File: config.mk
export PLATFORM = asap7
export DESIGN_NAME = arbitro_mux_2a1
export DESIGN_NICKNAME = d
export VERILOG_FILES = /design/src/rtl/arbitro_pkg.sv /design/src/rtl/arbitro_rr_2.sv /design/src/rtl/arbitro_mux_2a1.sv
export SDC_FILE = /design/constraint.sdc
export NUM_CORES = 1
export LEC_CHECK = 0
export BUFFER_PORTS_ARGS = -buffer_cell BUFx2_ASAP7_75t_R
export CORE_ASPECT_RATIO = 0.5
export CORE_MARGIN = 1
export CORE_UTILIZATION = 25
export CORNER = TC
export DETAILED_ROUTE_END_ITERATION = 12
export GPL_TIMING_DRIVEN = 1
export PLACE_DENSITY = 0.55
export SYNTH_ARGS = -nofsm -noshare
export SYNTH_HDL_FRONTEND = slang
export SYNTH_SLANG_ARGS = --single-unit
File: constraint.sdc
# times in ps, capacitances in fF
create_clock -name clk -period 740 [get_ports clk]
set_input_delay 148 -clock clk [delete_from_list [all_inputs] [get_ports clk]]
set_output_delay 148 -clock clk [all_outputs]
set_load 3 [all_outputs]
File: src/rtl/arbitro_pkg.sv
// Shared definitions for the two-requester bus arbiter.
//   estado_t : grant state of the arbiter FSM (LIBRE / SERVIR_A / SERVIR_B)
//   SEL_A    : Sel value while A holds the grant
//   SEL_B    : Sel value while B holds the grant (also the idle value)
package arbitro_pkg;

  typedef enum logic [1:0] {
    LIBRE    = 2'd0,
    SERVIR_A = 2'd1,
    SERVIR_B = 2'd2
  } estado_t;

  localparam logic SEL_A = 1'b1;
  localparam logic SEL_B = 1'b0;

endpackage

File: src/rtl/arbitro_rr_2.sv
// Burst arbiter between two requesters: grant FSM, burst counter and the
// record of which requester was served last.
// Build option: ARBITRO_PRIORIDAD_FIJA_EN selects fixed priority (A over B,
// A not limited by MAX_RAFAGA); undefined gives round-robin bursts.
// Ports:
//   clk, reset          clock, asynchronous active-high reset
//   valido_a, valido_b  requester valid flags
//   libre_sal           output stage can take a word this cycle
//   estado              current grant state (registered)
//   sel                 registered grant select, SEL_A only in SERVIR_A
module arbitro_rr_2
  import arbitro_pkg::*;
#(
  parameter int MAX_RAFAGA = 4
) (
  input  logic    clk,
  input  logic    reset,
  input  logic    valido_a,
  input  logic    valido_b,
  input  logic    libre_sal,
  output estado_t estado,
  output logic    sel
);

  localparam int CW = $clog2(MAX_RAFAGA + 1);
  // Count value at which the next transfer closes the burst.
  localparam logic [CW-1:0] ULTIMA = CW'(MAX_RAFAGA - 1);

  estado_t       estado_sig;
  logic [CW-1:0] cuenta;
  logic [CW-1:0] cuenta_sig;
  logic          xfer_b;

`ifndef ARBITRO_PRIORIDAD_FIJA_EN
  logic ultimo_a;
  logic ultimo_a_sig;
  logic xfer_a;
  assign xfer_a = (estado == SERVIR_A) & valido_a & libre_sal;
`endif

  assign xfer_b = (estado == SERVIR_B) & valido_b & libre_sal;

  always_comb begin
    estado_sig = estado;
    cuenta_sig = cuenta;
`ifndef ARBITRO_PRIORIDAD_FIJA_EN
    ultimo_a_sig = ultimo_a;
`endif
    case (estado)
      LIBRE: begin
`ifdef ARBITRO_PRIORIDAD_FIJA_EN
        if (valido_a)      estado_sig = SERVIR_A;
        else if (valido_b) estado_sig = SERVIR_B;
`else
        // On a tie the requester served last yields.
        if (valido_a && valido_b) estado_sig = ultimo_a ? SERVIR_B : SERVIR_A;
        else if (valido_a)        estado_sig = SERVIR_A;
        else if (valido_b)        estado_sig = SERVIR_B;
`endif
      end
      SERVIR_A: begin
`ifdef ARBITRO_PRIORIDAD_FIJA_EN
        // A keeps the bus for as long as it stays valid.
        if (!valido_a) estado_sig = valido_b ? SERVIR_B : LIBRE;
`else
        if (!valido_a || (xfer_a && cuenta == ULTIMA)) begin
          cuenta_sig   = '0;
          ultimo_a_sig = 1'b1;
          if (valido_b)      estado_sig = SERVIR_B;
          else if (valido_a) estado_sig = SERVIR_A;
          else               estado_sig = LIBRE;
        end else if (xfer_a) begin
          cuenta_sig = cuenta + 1'b1;
        end
`endif
      end
      SERVIR_B: begin
        // Same hand-over rule in both modes: A is the "other" requester.
        if (!valido_b || (xfer_b && cuenta == ULTIMA)) begin
          cuenta_sig = '0;
`ifndef ARBITRO_PRIORIDAD_FIJA_EN
          ultimo_a_sig = 1'b0;
`endif
          if (valido_a)      estado_sig = SERVIR_A;
          else if (valido_b) estado_sig = SERVIR_B;
          else               estado_sig = LIBRE;
        end else if (xfer_b) begin
          cuenta_sig = cuenta + 1'b1;
        end
      end
      default: estado_sig = LIBRE;
    endcase
  end

  always_ff @(posedge clk or posedge reset) begin
    if (reset) begin
      estado <= LIBRE;
      sel    <= SEL_B;
      cuenta <= '0;
`ifndef ARBITRO_PRIORIDAD_FIJA_EN
      ultimo_a <= 1'b0;
`endif
    end else begin
      estado <= estado_sig;
      sel    <= (estado_sig == SERVIR_A) ? SEL_A : SEL_B;
      cuenta <= cuenta_sig;
`ifndef ARBITRO_PRIORIDAD_FIJA_EN
      ultimo_a <= ultimo_a_sig;
`endif
    end
  end

endmodule

File: src/rtl/arbitro_mux_2a1.sv
// Shares one DB-bit downstream bus between requesters A and B, each with a
// valid/ready handshake. The arbiter picks the mux input; a one-entry
// registered stage drives the bus (1-cycle latency, 1 word/cycle).
// Build option: ARBITRO_PRIORIDAD_FIJA_EN (fixed priority A over B).
// Ports:
//   clk, reset               clock, asynchronous active-high reset
//   DatoA/ValidoA/ListoA     requester A handshake
//   DatoB/ValidoB/ListoB     requester B handshake
//   Salida/ValidoSalida      registered output word and its valid
//   ListoSalida              consumer accepts Salida this cycle
//   Sel                      current grant, 1 = A, 0 = B
module arbitro_mux_2a1
  import arbitro_pkg::*;
#(
  parameter int DB         = 16,
  parameter int MAX_RAFAGA = 4
) (
  input  logic          clk,
  input  logic          reset,
  input  logic [DB-1:0] DatoA,
  input  logic          ValidoA,
  output logic          ListoA,
  input  logic [DB-1:0] DatoB,
  input  logic          ValidoB,
  output logic          ListoB,
  output logic [DB-1:0] Salida,
  output logic          ValidoSalida,
  input  logic          ListoSalida,
  output logic          Sel
);

  estado_t       estado;
  logic          libre_sal;
  logic          transfer;
  logic [DB-1:0] dato_mux;

  // The output register can take a word when empty or being drained now.
  assign libre_sal = !ValidoSalida | ListoSalida;
  assign ListoA    = (estado == SERVIR_A) & libre_sal;
  assign ListoB    = (estado == SERVIR_B) & libre_sal;
  assign transfer  = (ValidoA & ListoA) | (ValidoB & ListoB);
  assign dato_mux  = (Sel == SEL_A) ? DatoA : DatoB;

  arbitro_rr_2 #(
    .MAX_RAFAGA(MAX_RAFAGA)
  ) u_arbitro (
    .clk      (clk),
    .reset    (reset),
    .valido_a (ValidoA),
    .valido_b (ValidoB),
    .libre_sal(libre_sal),
    .estado   (estado),
    .sel      (Sel)
  );

  // Output stage: mux -> registered bus word
  always_ff @(posedge clk or posedge reset) begin
    if (reset) begin
      Salida       <= '0;
      ValidoSalida <= 1'b0;
    end else if (transfer) begin
      Salida       <= dato_mux;
      ValidoSalida <= 1'b1;
    end else if (ListoSalida) begin
      ValidoSalida <= 1'b0;
    end
  end

endmodule

### Word level (Yosys, flattened, before mapping)

Cells that the tools add are included.

* add/subtract/negate cells: 1
* equal/unequal tests: 8
* muxes and demuxes: 23
* bitwise gates (word level): 10
* reduce and logical (&&, ||, !) cells: 13

Operator list (count)
* $mux 2: 9
* $mux 16: 1
* $mux 3: 4
* $and 1x1->1: 8
* $mux 1: 6
* $ne 3x1->1 const B: 2
* $pmux 2 s3: 1
* $pmux 3 s2: 1
* $reduce_and 3->1: 2
* $eq 2x1->1 const B: 2
* $ne 2x1->1 const B: 2
* $reduce_bool 2->1: 2
* $add 3x1->3 const B: 1
* $eq 3x2->1 const B: 1
* $logic_and 1x1->1: 3
* $logic_not 1->1: 3
* $eq 2x2->1 const B: 1
* $logic_not 2->1: 1
* $logic_or 1x1->1: 2
* $or 1x1->1: 2
* $pmux 1 s2: 1

* bits in registers: 24
* input bits: 37
* word-level logic and storage cells: 61

### Longest topological paths before layout

Gate-level depths: netlist of run 1.

* depth after elaboration: 9
* gate-level depth with buffers: 7

### Modules after synthesis

A second synthesis of run 1 with hierarchy kept.

* cell total of the unflattened synthesis: 177
* area, all modules: 22.730 µm²

By module, submodules not included
* arbitro_mux_2a1: times used 1, cells each 121, area each 15.644 µm²
* arbitro_rr_2: times used 1, cells each 56, area each 7.086 µm²

### Worst setup path before layout of run 1

Ideal clock, no wire load.

* kind: input -> output
* start point: input port ListoSalida
* end point: output port ListoA
* arrival: 202.9 ps
* data required time: 592.0 ps
* slack: 389.1 ps
* stages on the path: 2
* buffers on the path: 0
* path through: OR2x6 > AND3x1

* cells in the longest elaborated chain, start to end: 2

Ends and longest elaborated chain
* start, declared: RTL line arbitro_mux_2a1.sv:28 `input logic ListoSalida,`
* $or 1x1->1: RTL line arbitro_mux_2a1.sv:38 `assign libre_sal = !ValidoSalida | ListoSalida;`
* $and 1x1->1: RTL line arbitro_mux_2a1.sv:39 `assign ListoA = (estado == SERVIR_A) & libre_sal;`
* end, declared: RTL line arbitro_mux_2a1.sv:22 `output logic ListoA,`

Every way passes these cells.

==> reports/results.tsv, run 1 <==
stage	metric	value	unit
clocking	cts.sink_count	23	
setup_path	worst_ep_arrival_time	302	ps
setup_path	r2r_start	u_arbitro.sel	
setup_path	critical_path_peak_fanout	39	
finish	finalNonFillerCells	282	
placement	dp_hpwl	340	um
setup_path	worstReg2RegEnd	u_arbitro.cuenta[1]	
die	start_util	25.8	%
global_routing	via_count_of_the_first_global_routing_pass	1619	
finish	multi_input_area	9.11	sq um
detailed_routing	route.antenna.remaining_nets	0	
setup_path	slowest_cell_on_crit_path	DFFASRHQNx1_ASAP7_75t_R	
setup_path	critical_path_required	592	ps
finish	final_layout_size_suffix_gt1_share	39.8	%
sta	final_hold_viol_count	0	
finish	fillers	398	
finish	register_area	8.72	sq um
clocking	clk_transition_reported_paths	26	ps
flow_run	timing.max_cap.violations	0	
finish	nets	274	
detailed_routing	m3_length	203	um
power	cellLeakagePower	18.3	nW
die	num_rows	23	
detailed_routing	via_count	1600	
setup_path	cp_cell_sequence	INVx2, AND3x1, BUFx2	
min_path	worstHoldPathType	flop to flop	
setup_path	worstRegToRegCells	5	
setup_path	cp.depth	3	
detailed_routing	drtPass1Iterations	4	
finish	syn_to_final_growth	30.8	%
global_routing	grt_usage	4.21	%
power	vdd_ir_max	1.72	mV
setup_path	timing.critical_path.slowest_cell_delay	92	ps
synth	yosysTopAreaCellShare	42.8	%
setup_path	crit_path_end_kind	primary output	
synth	yosysWarningCount	1	
detailed_routing	vias_per_cell	5.67	
synth	synth_area	20.4	sq um
global_routing	grt_pass1_wl	657	um
die	die-height	8.38	um
sta	timing.slew.headroom	38.2	%
setup_path	worst-path-buf-inv	2	
clocking	cts_tree	done	
die	design.die.area	124	sq um
clocking	post-cts-setup-buffer-count	0	
synth	postSynthRegisterBits	23	
synth	synth_most_common_cell	INVx1_ASAP7_75t_R	
power	powerDensity	6880	nW/um^2
detailed_routing	detail_route.wirelength.m2	124	um
detailed_routing	detail_route.iter0.violations	41	
synth	synthesis.area_per_instance	0.127	sq um
clocking	clock_tree.buffer_depth	2	
setup_path	crit_family	buffers and inverters	
clocking	insertion_delay	54	ps
synth	synth_commonest_cells	INVx1_ASAP7_75t_R (40), DFFASRHQNx1_ASAP7_75t_R (23), OA211x2_ASAP7_75t_R (22), NAND2x1_ASAP7_75t_R (19), AOI21x1_ASAP7_75t_R (16)	
sta	grt_setup_unrepaired	false	
placement	dpl.cell_count	278	
synth	synth_ff_type	DFFASRHQNx1_ASAP7_75t_R	
sta	fin_crit_sh	60.7	%
sta	fin_worst_skew	3.96	ps
die	core	78.8	sq um
clocking	root_buffer	BUFx4_ASAP7_75t_R	
setup_path	timing.setup.critical_path_class	flop to primary output	
sta	fmax	2220	MHz
synth	synth.yosys.seq_area_share	42.8	%
finish	n_antenna_cell	0	
sta	setup_violations	0	
detailed_routing	final_wirelength	414	um
setup_path	crit_path_start	u_arbitro.sel	
synth	synth.distinct_cells	21	
sta	final.min_clock_period	450	ps
clocking	ctsHtreeMaxLevel	1	
die	fp.dieW	14.8	um
setup_path	setup.worst_path.start_class	flop	
sta	tns	0	ps
synth	synthCells	161	
synth	synth_async_sr_flop_share	100	%
clocking	tritoncts.num_buffers	3	
outcome	status	finished clean	
sta	max_slew.worst_pin.slew	198	ps
synth	yosys-top-cells-area	DFFASRHQNx1_ASAP7_75t_R (43%), OA211x2_ASAP7_75t_R (13%), AOI21x1_ASAP7_75t_R (9.2%), INVx1_ASAP7_75t_R (8.6%), NAND2x1_ASAP7_75t_R (8.2%)	
sta	timing_max_transition_violations_final	0	
setup_path	critPathCapture	ListoA	
setup_path	setup.reg_to_reg.worst_slack	397	ps
placement	finalWeightedCongestion	0.484	
die	top_level_ports	57	
clocking	post_cts_resized	0	
synth	cell_taking_the_most_area_after_synthesis	DFFASRHQNx1_ASAP7_75t_R	
detailed_routing	route.detailed.drc	0	
global_routing	globalRoute.totalOverflow	0	
placement	numPortBuffers	56	
detailed_routing	routedWlPerCell	1.47	um
global_routing	pin_count_of_the_biggest_net_entering_global_routing	40	
detailed_routing	route.m4.wl	26	um
clocking	ctsHoldBuffers	0	
through the flow:
stage / worst slack (ps) / util (%) / area (sq um) / power (mW) / hold slack, ps
2_1_floorplan: 389 / - / 21.3 / 0.138 / 56.0
5_1_grt: 276 / 33.8 / 26.6 / 0.191 / 57.6
3_3_place_gp: 353 / 33.2 / 26.1 / 0.160 / 57.6
6_report: 290 / 33.8 / 26.6 / 0.183 / 56.5
3_5_place_dp: 352 / 33.2 / 26.1 / 0.161 / 58.1
4_1_cts: 290 / 33.8 / 26.6 / 0.185 / 57.1
power breakdown:
| group | leakage, nW | switching, mW | internal (mW) | total (mW) |
|---|---|---|---|---|
| Combinational | 13.4 | 0.0462 | 0.0385 | 0.0848 |
| Sequential | 4.20 | 0.0151 | 0.0591 | 0.0742 |
| Clock | 0.665 | 0.0111 | 0.0130 | 0.0241 |
cell families (layout without fill, tap and decap cells):
kind of cell | count (synthesis) | in the layout | synth area share, %
AO/OA/AOI/OAI | 53 | 53 | 29.1
buffers and inverters | 49 | 102 | 12.2
AND/OR/NAND/NOR | 35 | 35 | 15.7
flip-flops | 23 | 23 | 42.8
other | 1 | 23 | 0.215
state kept, by name, indices dropped and copies added, names as in the netlist:
signal and flops:
u_arbitro.estado 1, ValidoSalida 1, u_arbitro.ultimo_a 1, Salida 16, u_arbitro.cuenta 3, u_arbitro.sel 1
cells in the final DEF, fill, tap and decap left out:
master	n
AND2x2_ASAP7_75t_R	2
AND3x1_ASAP7_75t_R	5
AO21x1_ASAP7_75t_R	7
AOI21x1_ASAP7_75t_R	16
BUFx10_ASAP7_75t_R	1
BUFx2_ASAP7_75t_R	56
BUFx4_ASAP7_75t_R	3
DFFASRHQNx1_ASAP7_75t_R	23
INVx1_ASAP7_75t_R	40
INVx2_ASAP7_75t_R	2
NAND2x1_ASAP7_75t_R	19
NOR2x1_ASAP7_75t_R	3
OA211x2_ASAP7_75t_R	22
OA21x2_ASAP7_75t_R	6
OA22x2_ASAP7_75t_R	1
OAI21x1_ASAP7_75t_R	1
OR2x6_ASAP7_75t_R	1
OR3x1_ASAP7_75t_R	3
OR4x1_ASAP7_75t_R	1
OR5x1_ASAP7_75t_R	1
TIEHIx1_ASAP7_75t_R	23
layer usage:
metal / up-vias / GRT usage [%] / share of wire [%]
M2: 805 / 7.69 / 30
M4: 57 / 1.23 / 6.3
M1: 648 / - / -
M6: 0 / 0 / 0
M7: - / 0 / 0
M3: 90 / 8.41 / 49
M5: 0 / 3.54 / 14
worst reg2reg max path, stage delays in order, from the launching register on:
cell                     delay (ps)
DFFASRHQNx1_ASAP7_75t_R          91
INVx2_ASAP7_75t_R                77
OA211x2_ASAP7_75t_R              70
AO21x1_ASAP7_75t_R               33
OA211x2_ASAP7_75t_R              41
OR3x1_ASAP7_75t_R                29
final cells by class:
class	count	area share, %
multi-input cells	88	34.2
flip-flops and latches	23	32.7
repair buffers	56	15.3
inverters	42	7.01
well taps	46	5.04
tie cells	23	3.78
clock buffers	4	1.92
worst min-delay path by stage:
stage	from	to	cells after the start	slack [ps]
finish	Salida[10]	Salida[10]	1	56
global route	Salida[10]	Salida[10]	1	58
CTS	Salida[10]	Salida[10]	1	57
detailed placement	Salida[10]	Salida[10]	1	58
global placement	Salida[7]	Salida[7]	1	58
floorplan	Salida[14]	Salida[14]	1	56
Power figures use the tool's default switching activity.
==> run 2, diff against run 1 <==
--- a/config.mk
+++ b/config.mk
@@ -12,7 +12,7 @@
 export CORNER = TC
 export DETAILED_ROUTE_END_ITERATION = 12
 export GPL_TIMING_DRIVEN = 1
-export PLACE_DENSITY = 0.55
+export PLACE_DENSITY = 0.57
 export SYNTH_ARGS = -nofsm -noshare
 export SYNTH_HDL_FRONTEND = slang
 export SYNTH_SLANG_ARGS = --single-unit
==> constraint.sdc (replaced) <==
# times in ps, capacitances in fF
create_clock -name clk -period 390 [get_ports clk]
set_input_delay 78 -clock clk [delete_from_list [all_inputs] [get_ports clk]]
set_output_delay 78 -clock clk [all_outputs]
set_load 3 [all_outputs]
==> run 2 against run 1 <==
Net effect:
- clock power grew 91%
- routed wire length grew 3.6%
- sequential power grew 90%
- critical path type unchanged
==> reports/results.tsv, run 2 (same netlist as run 1, synthesis figures left out) <==
stage	metric	value	unit	change
power	cellLeakagePower	18.4	nW	+0.62%
finish	mostFrequentLayoutCells	BUFx2_ASAP7_75t_R (56), INVx1_ASAP7_75t_R (40), DFFASRHQNx1_ASAP7_75t_R (23), TIEHIx1_ASAP7_75t_R (23), OA211x2_ASAP7_75t_R (22)		
die	start_util	25.8	%	unchanged
setup_path	critical_path_peak_fanout	21		-46%
setup_path	slowest_cell_on_crit_path	DFFASRHQNx1_ASAP7_75t_R		
sta	fin_crit_sh	87.9	%	
die	die-height	8.38	um	unchanged
clocking	root_buffer	BUFx4_ASAP7_75t_R		
sta	final_hold_viol_count	0		unchanged
placement	detailed_place.area	26.2	sq um	+0.33%
global_routing	pin_count_of_the_biggest_net_entering_global_routing	24		-40%
finish	largest_register	Salida		
global_routing	globalRoute.totalOverflow	0		unchanged
detailed_routing	detail_route.iter0.violations	25		-39%
placement	dpl.cell_count	279		+0.36%
finish	largest_reg_flops	16		unchanged
setup_path	timing.setup.critical_path_class	flop to primary output		
clocking	ctsHoldBuffers	0		unchanged
die	design.die.area	124	sq um	unchanged
global_routing	grt_usage	4.32	%	+0.12 points
sta	fin_worst_skew	2.90	ps	-1.05 ps
setup_path	worst_ep_arrival_time	265	ps	-37 ps
sta	final.min_clock_period	343	ps	
power	vdd_ir_max	3.34	mV	+94%
clocking	clk_transition_reported_paths	25	ps	about the same
clocking	cts.sink_count	23		unchanged
clocking	tritoncts.num_buffers	3		unchanged
sta	grt_setup_unrepaired	false		
finish	syn_to_final_growth	31.2	%	
detailed_routing	route.antenna.remaining_nets	0		unchanged
detailed_routing	route.detailed.drc	0		unchanged
finish	mostFrequentLayoutCell	BUFx2_ASAP7_75t_R		
sta	setup_violations	0		unchanged
placement	finalWeightedCongestion	0.487		+0.62%
finish	top_regs	Salida (16), u_arbitro.cuenta (3)		
outcome	status	finished clean		
setup_path	setup.worst_path.start_class	flop		
min_path	worstHoldPathType	flop to flop		
die	core	78.8	sq um	unchanged
sta	fmax	2920	MHz	
clocking	ctsHtreeMaxLevel	1		unchanged
clocking	cts_tree	done		
power	powerDensity	13000	nW/um^2	+90%
finish	final_layout_size_suffix_gt1_share	40.1	%	+0.25 points
global_routing	grt_pass1_wl	699	um	+6.4%
clocking	clock_tree.buffer_depth	2		unchanged
detailed_routing	vias_per_cell	5.85		+3.1%
sta	timing_max_transition_violations_final	0		unchanged
die	num_rows	23		unchanged
sta	max_slew.worst_pin.slew	194	ps	-3.36 ps
placement	dp_hpwl	347	um	+2.1%
die	top_level_ports	57		unchanged
clocking	post-cts-setup-buffer-count	0		unchanged
setup_path	crit_path_end_kind	primary output		
die	fp.dieW	14.8	um	unchanged
setup_path	critical_path_required	312	ps	-280 ps
sta	tns	0	ps	unchanged
finish	fin_area	26.7	sq um	+0.33%
flow_run	timing.max_cap.violations	0		unchanged
clocking	insertion_delay	53	ps	about the same
detailed_routing	routedWlPerCell	1.52	um	+3.3%
placement	numPortBuffers	56		unchanged
finish	nets	275		+0.36%
finish	finalNonFillerCells	283		+0.35%
setup_path	cp_cell_sequence	INVx2, AND3x1, BUFx2		
detailed_routing	drtPass1Iterations	2		-2
global_routing	via_count_of_the_first_global_routing_pass	1816		+12%
sta	timing.slew.headroom	39.2	%	+1.0 points
setup_path	timing.critical_path.slowest_cell_delay	91	ps	about the same
detailed_routing	via_count	1655		+3.4%
detailed_routing	final_wirelength	429	um	+3.6%
finish	n_antenna_cell	0		unchanged
clocking	post_cts_resized	0		unchanged
-- run 2: cell types whose count changed in the layout (fill, tap and decap cells not counted), sizes merged --
cell / before / now
BUF: 60 / 61
-- run 2: worst paths after layout --
check                         startpoint                  end  slack (ps)  cells past startpoint
hold / removal                 Salida[0]            Salida[0]          57                      1
hold reg to reg                Salida[0]            Salida[0]          57                      1
setup reg to reg           u_arbitro.sel  u_arbitro.cuenta[1]          86                      5
setup / recovery           u_arbitro.sel               ListoA          47                      3
min in group asynchronous          reset           Salida[15]          68                      2
max in group asynchronous          reset            Salida[5]         288                      2
-- run 2: cell type report --
| class | count | area [sq um] |
|---|---|---|
| clock buffer | 4 | 0.510 |
| fill | 431 | 52.1 |
| inverter | 42 | 1.87 |
| multi-input combinational | 88 | 9.11 |
| sequential | 23 | 8.72 |
| tap | 46 | 1.34 |
| tie | 23 | 1.01 |
| timing repair buffer | 57 | 4.17 |
-- run 2: report_power, final --
group | switching (mW) | total, mW | internal (mW)
registers | 0.0289 | 0.141 | 0.112
logic | 0.0876 | 0.161 | 0.0736
clock network | 0.0213 | 0.0460 | 0.0247
total | 0.138 | 0.348 | 0.210
-- run 2: critical path: cells and delay by family (launching register included) --
family,cells,cell delay [ps]
flip-flops,1,91
AND/OR/NAND/NOR,1,36
buffers and inverters,2,80
-- run 2: per-stage QoR --
stage | hold slack [ps] | power, mW | utilization (%) | setup WS (ps)
2_1_floorplan | 56.0 | 0.262 | - | 120
3_3_place_gp | 57.5 | 0.306 | 33.3 | 91.4
3_5_place_dp | 58.5 | 0.307 | 33.3 | 89.5
4_1_cts | 57.5 | 0.352 | 33.9 | 48.4
5_1_grt | 58.2 | 0.363 | 33.9 | 37.7
6_report | 56.7 | 0.348 | 33.9 | 47.1
-- run 2: per-layer routing --
metal	vias up	global-route usage (%)	routed length, um
M1	650	-	-
M4	52	1.29	23
M6	0	0	0
M7	-	0	0
M5	0	2.93	53
M3	82	9.23	213
M2	871	7.80	138
==> run 3, diff against run 2 <==
--- a/config.mk
+++ b/config.mk
@@ -12,7 +12,7 @@
 export CORNER = TC
 export DETAILED_ROUTE_END_ITERATION = 12
 export GPL_TIMING_DRIVEN = 1
-export PLACE_DENSITY = 0.57
+export PLACE_DENSITY = 0.55
 export SYNTH_ARGS = -nofsm -noshare
 export SYNTH_HDL_FRONTEND = slang
 export SYNTH_SLANG_ARGS = --single-unit
==> constraint.sdc (replaced) <==
# times in ps, capacitances in fF
create_clock -name clk -period 370 [get_ports clk]
set_input_delay 74 -clock clk [delete_from_list [all_inputs] [get_ports clk]]
set_output_delay 74 -clock clk [all_outputs]
set_load 3 [all_outputs]
==> run 3 against run 2 <==
Net effect:
- count of clock-buffer cells in the layout is the same
- critical endpoint unchanged
- largest power group unchanged
- sequential cell count unchanged
- cell count rose by 0.35%
- global-route usage decreased by 0.099 points
==> reports/results.tsv, run 3 (same netlist as run 1, synthesis figures left out) <==
stage	metric	value	unit	change
clocking	clock_tree.buffer_depth	2		unchanged
die	fp.dieW	14.8	um	unchanged
power	total_switching_power	0.145	mW	+5.2%
sta	fin_ws	30.7	ps	-16.4 ps
placement	post_placement_worst_setup_slack	94.1	ps	+4.64 ps
power	powerDensity	13700	nW/um^2	+5.2%
finish	register_area	8.72	sq um	unchanged
sta	timing_max_transition_violations_final	0		unchanged
finish	largest_reg_flops	16		unchanged
finish	largest_register	Salida		
clocking	post_cts_resized	0		unchanged
sta	fmax	2950	MHz	
detailed_routing	route.antenna.remaining_nets	0		unchanged
detailed_routing	detail_route.iter0.violations	15		-40%
setup_path	critical_path_required	296	ps	-16 ps
die	core	78.8	sq um	unchanged
sta	grt_setup_unrepaired	false		
finish	layout.core_utilization	34.0	%	+0.11 points
sta	final.min_clock_period	339	ps	
clocking	clk_transition_reported_paths	25	ps	about the same
placement	numPortBuffers	56		unchanged
power	power.total	0.368	mW	+5.5%
min_path	worstHoldPathType	primary input to flop		
setup_path	timing.setup.critical_path_class	flop to primary output		
finish	syn_to_final_growth	31.6	%	
sta	fin_hold_ws	55.6	ps	-1.11 ps
global_routing	pin_count_of_the_biggest_net_entering_global_routing	24		unchanged
outcome	status	finished clean		
sta	setup_violations	0		unchanged
setup_path	critical_path_peak_fanout	19		-9.5%
finish	fillers	418		-3.0%
power	share_seq_of_total_power	40.4	%	about the same
sta	final_hold_viol_count	0		unchanged
sta	fin_crit_sh	91.7	%	
detailed_routing	routedWlPerCell	1.47	um	-3.1%
finish	mostFrequentLayoutCells	BUFx2_ASAP7_75t_R (56), INVx1_ASAP7_75t_R (40), DFFASRHQNx1_ASAP7_75t_R (23), TIEHIx1_ASAP7_75t_R (23), OA211x2_ASAP7_75t_R (22)		
clocking	cts.sink_count	23		unchanged
power	cellLeakagePower	18.5	nW	+0.62%
die	start_util	25.8	%	unchanged
detailed_routing	final_wirelength	417	um	-2.8%
power	p_int	0.223	mW	+5.8%
finish	n_antenna_cell	0		unchanged
die	design.die.area	124	sq um	unchanged
clocking	tritoncts.num_buffers	3		unchanged
global_routing	via_count_of_the_first_global_routing_pass	1774		-2.3%
die	top_level_ports	57		unchanged
power	power.switching_fraction	39.4	%	-0.13 points
finish	top_regs	Salida (16), u_arbitro.cuenta (3)		
sta	max_slew.worst_pin.slew	189	ps	-5.13 ps
clocking	post-cts-setup-buffer-count	0		unchanged
setup_path	crit_path_end_kind	primary output		
power	power_frac_comb	46.5	%	+0.2 points
clocking	cts_tree	done		
detailed_routing	drtPass1Iterations	3		+1
flow_run	timing.max_cap.violations	0		unchanged
power	clockPowerShare	13.1	%	about the same
clocking	insertion_delay	53	ps	about the same
detailed_routing	vias_per_cell	5.79		-0.95%
finish	final_layout_size_suffix_gt1_share	40.3	%	+0.25 points
die	num_rows	23		unchanged
sta	timing.slew.headroom	40.8	%	+1.6 points
placement	dp_hpwl	351	um	+1.1%
detailed_routing	via_count	1645		-0.60%
sta	fin_worst_skew	2.84	ps	-0.0620 ps
global_routing	grt_pass1_wl	680	um	-2.7%
die	die-height	8.38	um	unchanged
global_routing	globalRoute.totalOverflow	0		unchanged
global_routing	grt_usage	4.22	%	-0.099 points
clocking	ctsHtreeMaxLevel	1		unchanged
placement	finalWeightedCongestion	0.508		+4.4%
setup_path	setup.worst_path.start_class	flop		
power	vdd_ir_max	3.22	mV	-3.5%
detailed_routing	route.detailed.drc	0		unchanged
finish	mostFrequentLayoutCell	BUFx2_ASAP7_75t_R		
clocking	root_buffer	BUFx4_ASAP7_75t_R		
setup_path	worst_ep_arrival_time	265	ps	about the same
finish	nets	276		+0.36%
clocking	ctsHoldBuffers	0		unchanged
sta	tns	0	ps	unchanged
finish	multi_input_area	9.11	sq um	unchanged
run 3: cell count changes in the layout (fill, tap and decap cells not counted):
cell	previous run	this run
BUFx3_ASAP7_75t_R	1	2
run 3: per-layer routing:
layer | wire length (um) | share of wire [%] | up-vias | track usage (%)
M7 | 0 | 0 | - | 0
M6 | 0 | 0 | 0 | 0
M3 | 213 | 51 | 94 | 9.25
M4 | 26 | 6.2 | 56 | 1.07
M2 | 127 | 30 | 843 | 7.45
M1 | - | - | 652 | -
M5 | 50 | 12 | 0 | 2.97
run 3: worst paths after layout:
path / cells after the start / slack, ps / from / to
max reg2reg: 6 / 98 / u_arbitro.sel / u_arbitro.cuenta[1]
min in group asynchronous: 2 / 63 / reset / u_arbitro.estado[1]
max in group asynchronous: 2 / 275 / reset / Salida[12]
min reg2reg: 1 / 56 / Salida[7] / Salida[7]
max: 4 / 31 / u_arbitro.sel / ListoA
min: 4 / 56 / DatoB[12] / Salida[12]
run 3: power groups by stage:
stage	combinational, mW	sequential [mW]	clock (mW)
after CTS	0.173	0.149	0.0491
final	0.171	0.149	0.0480
after detailed placement	0.173	0.152	0
after floorplan	0.130	0.146	0
after global routing	0.181	0.152	0.0507
after global placement	0.172	0.151	0
run 3: metrics by stage:
| step | instances | area (sq um) |
|---|---|---|
| floorplan | 183 | 21.3 |
| global placement | 280 | 26.3 |
| detailed placement | 280 | 26.3 |
| CTS | 284 | 26.8 |
| global route | 284 | 26.8 |
| finish | 284 | 26.8 |
run 3: cell type report:
type,instances,area share [%]
clock buffer,4,1.90
multi-input combinational,88,34.0
tap,46,5.00
sequential,23,32.5
tie,23,3.75
timing repair buffer,58,15.9
inverter,42,6.96
run 3: critical path, cell delays in order, from the launching register on:
cell	delay [ps]
DFFASRHQNx1_ASAP7_75t_R	91
INVx2_ASAP7_75t_R	23
BUFx3_ASAP7_75t_R	40
AND3x1_ASAP7_75t_R	31
BUFx2_ASAP7_75t_R	23
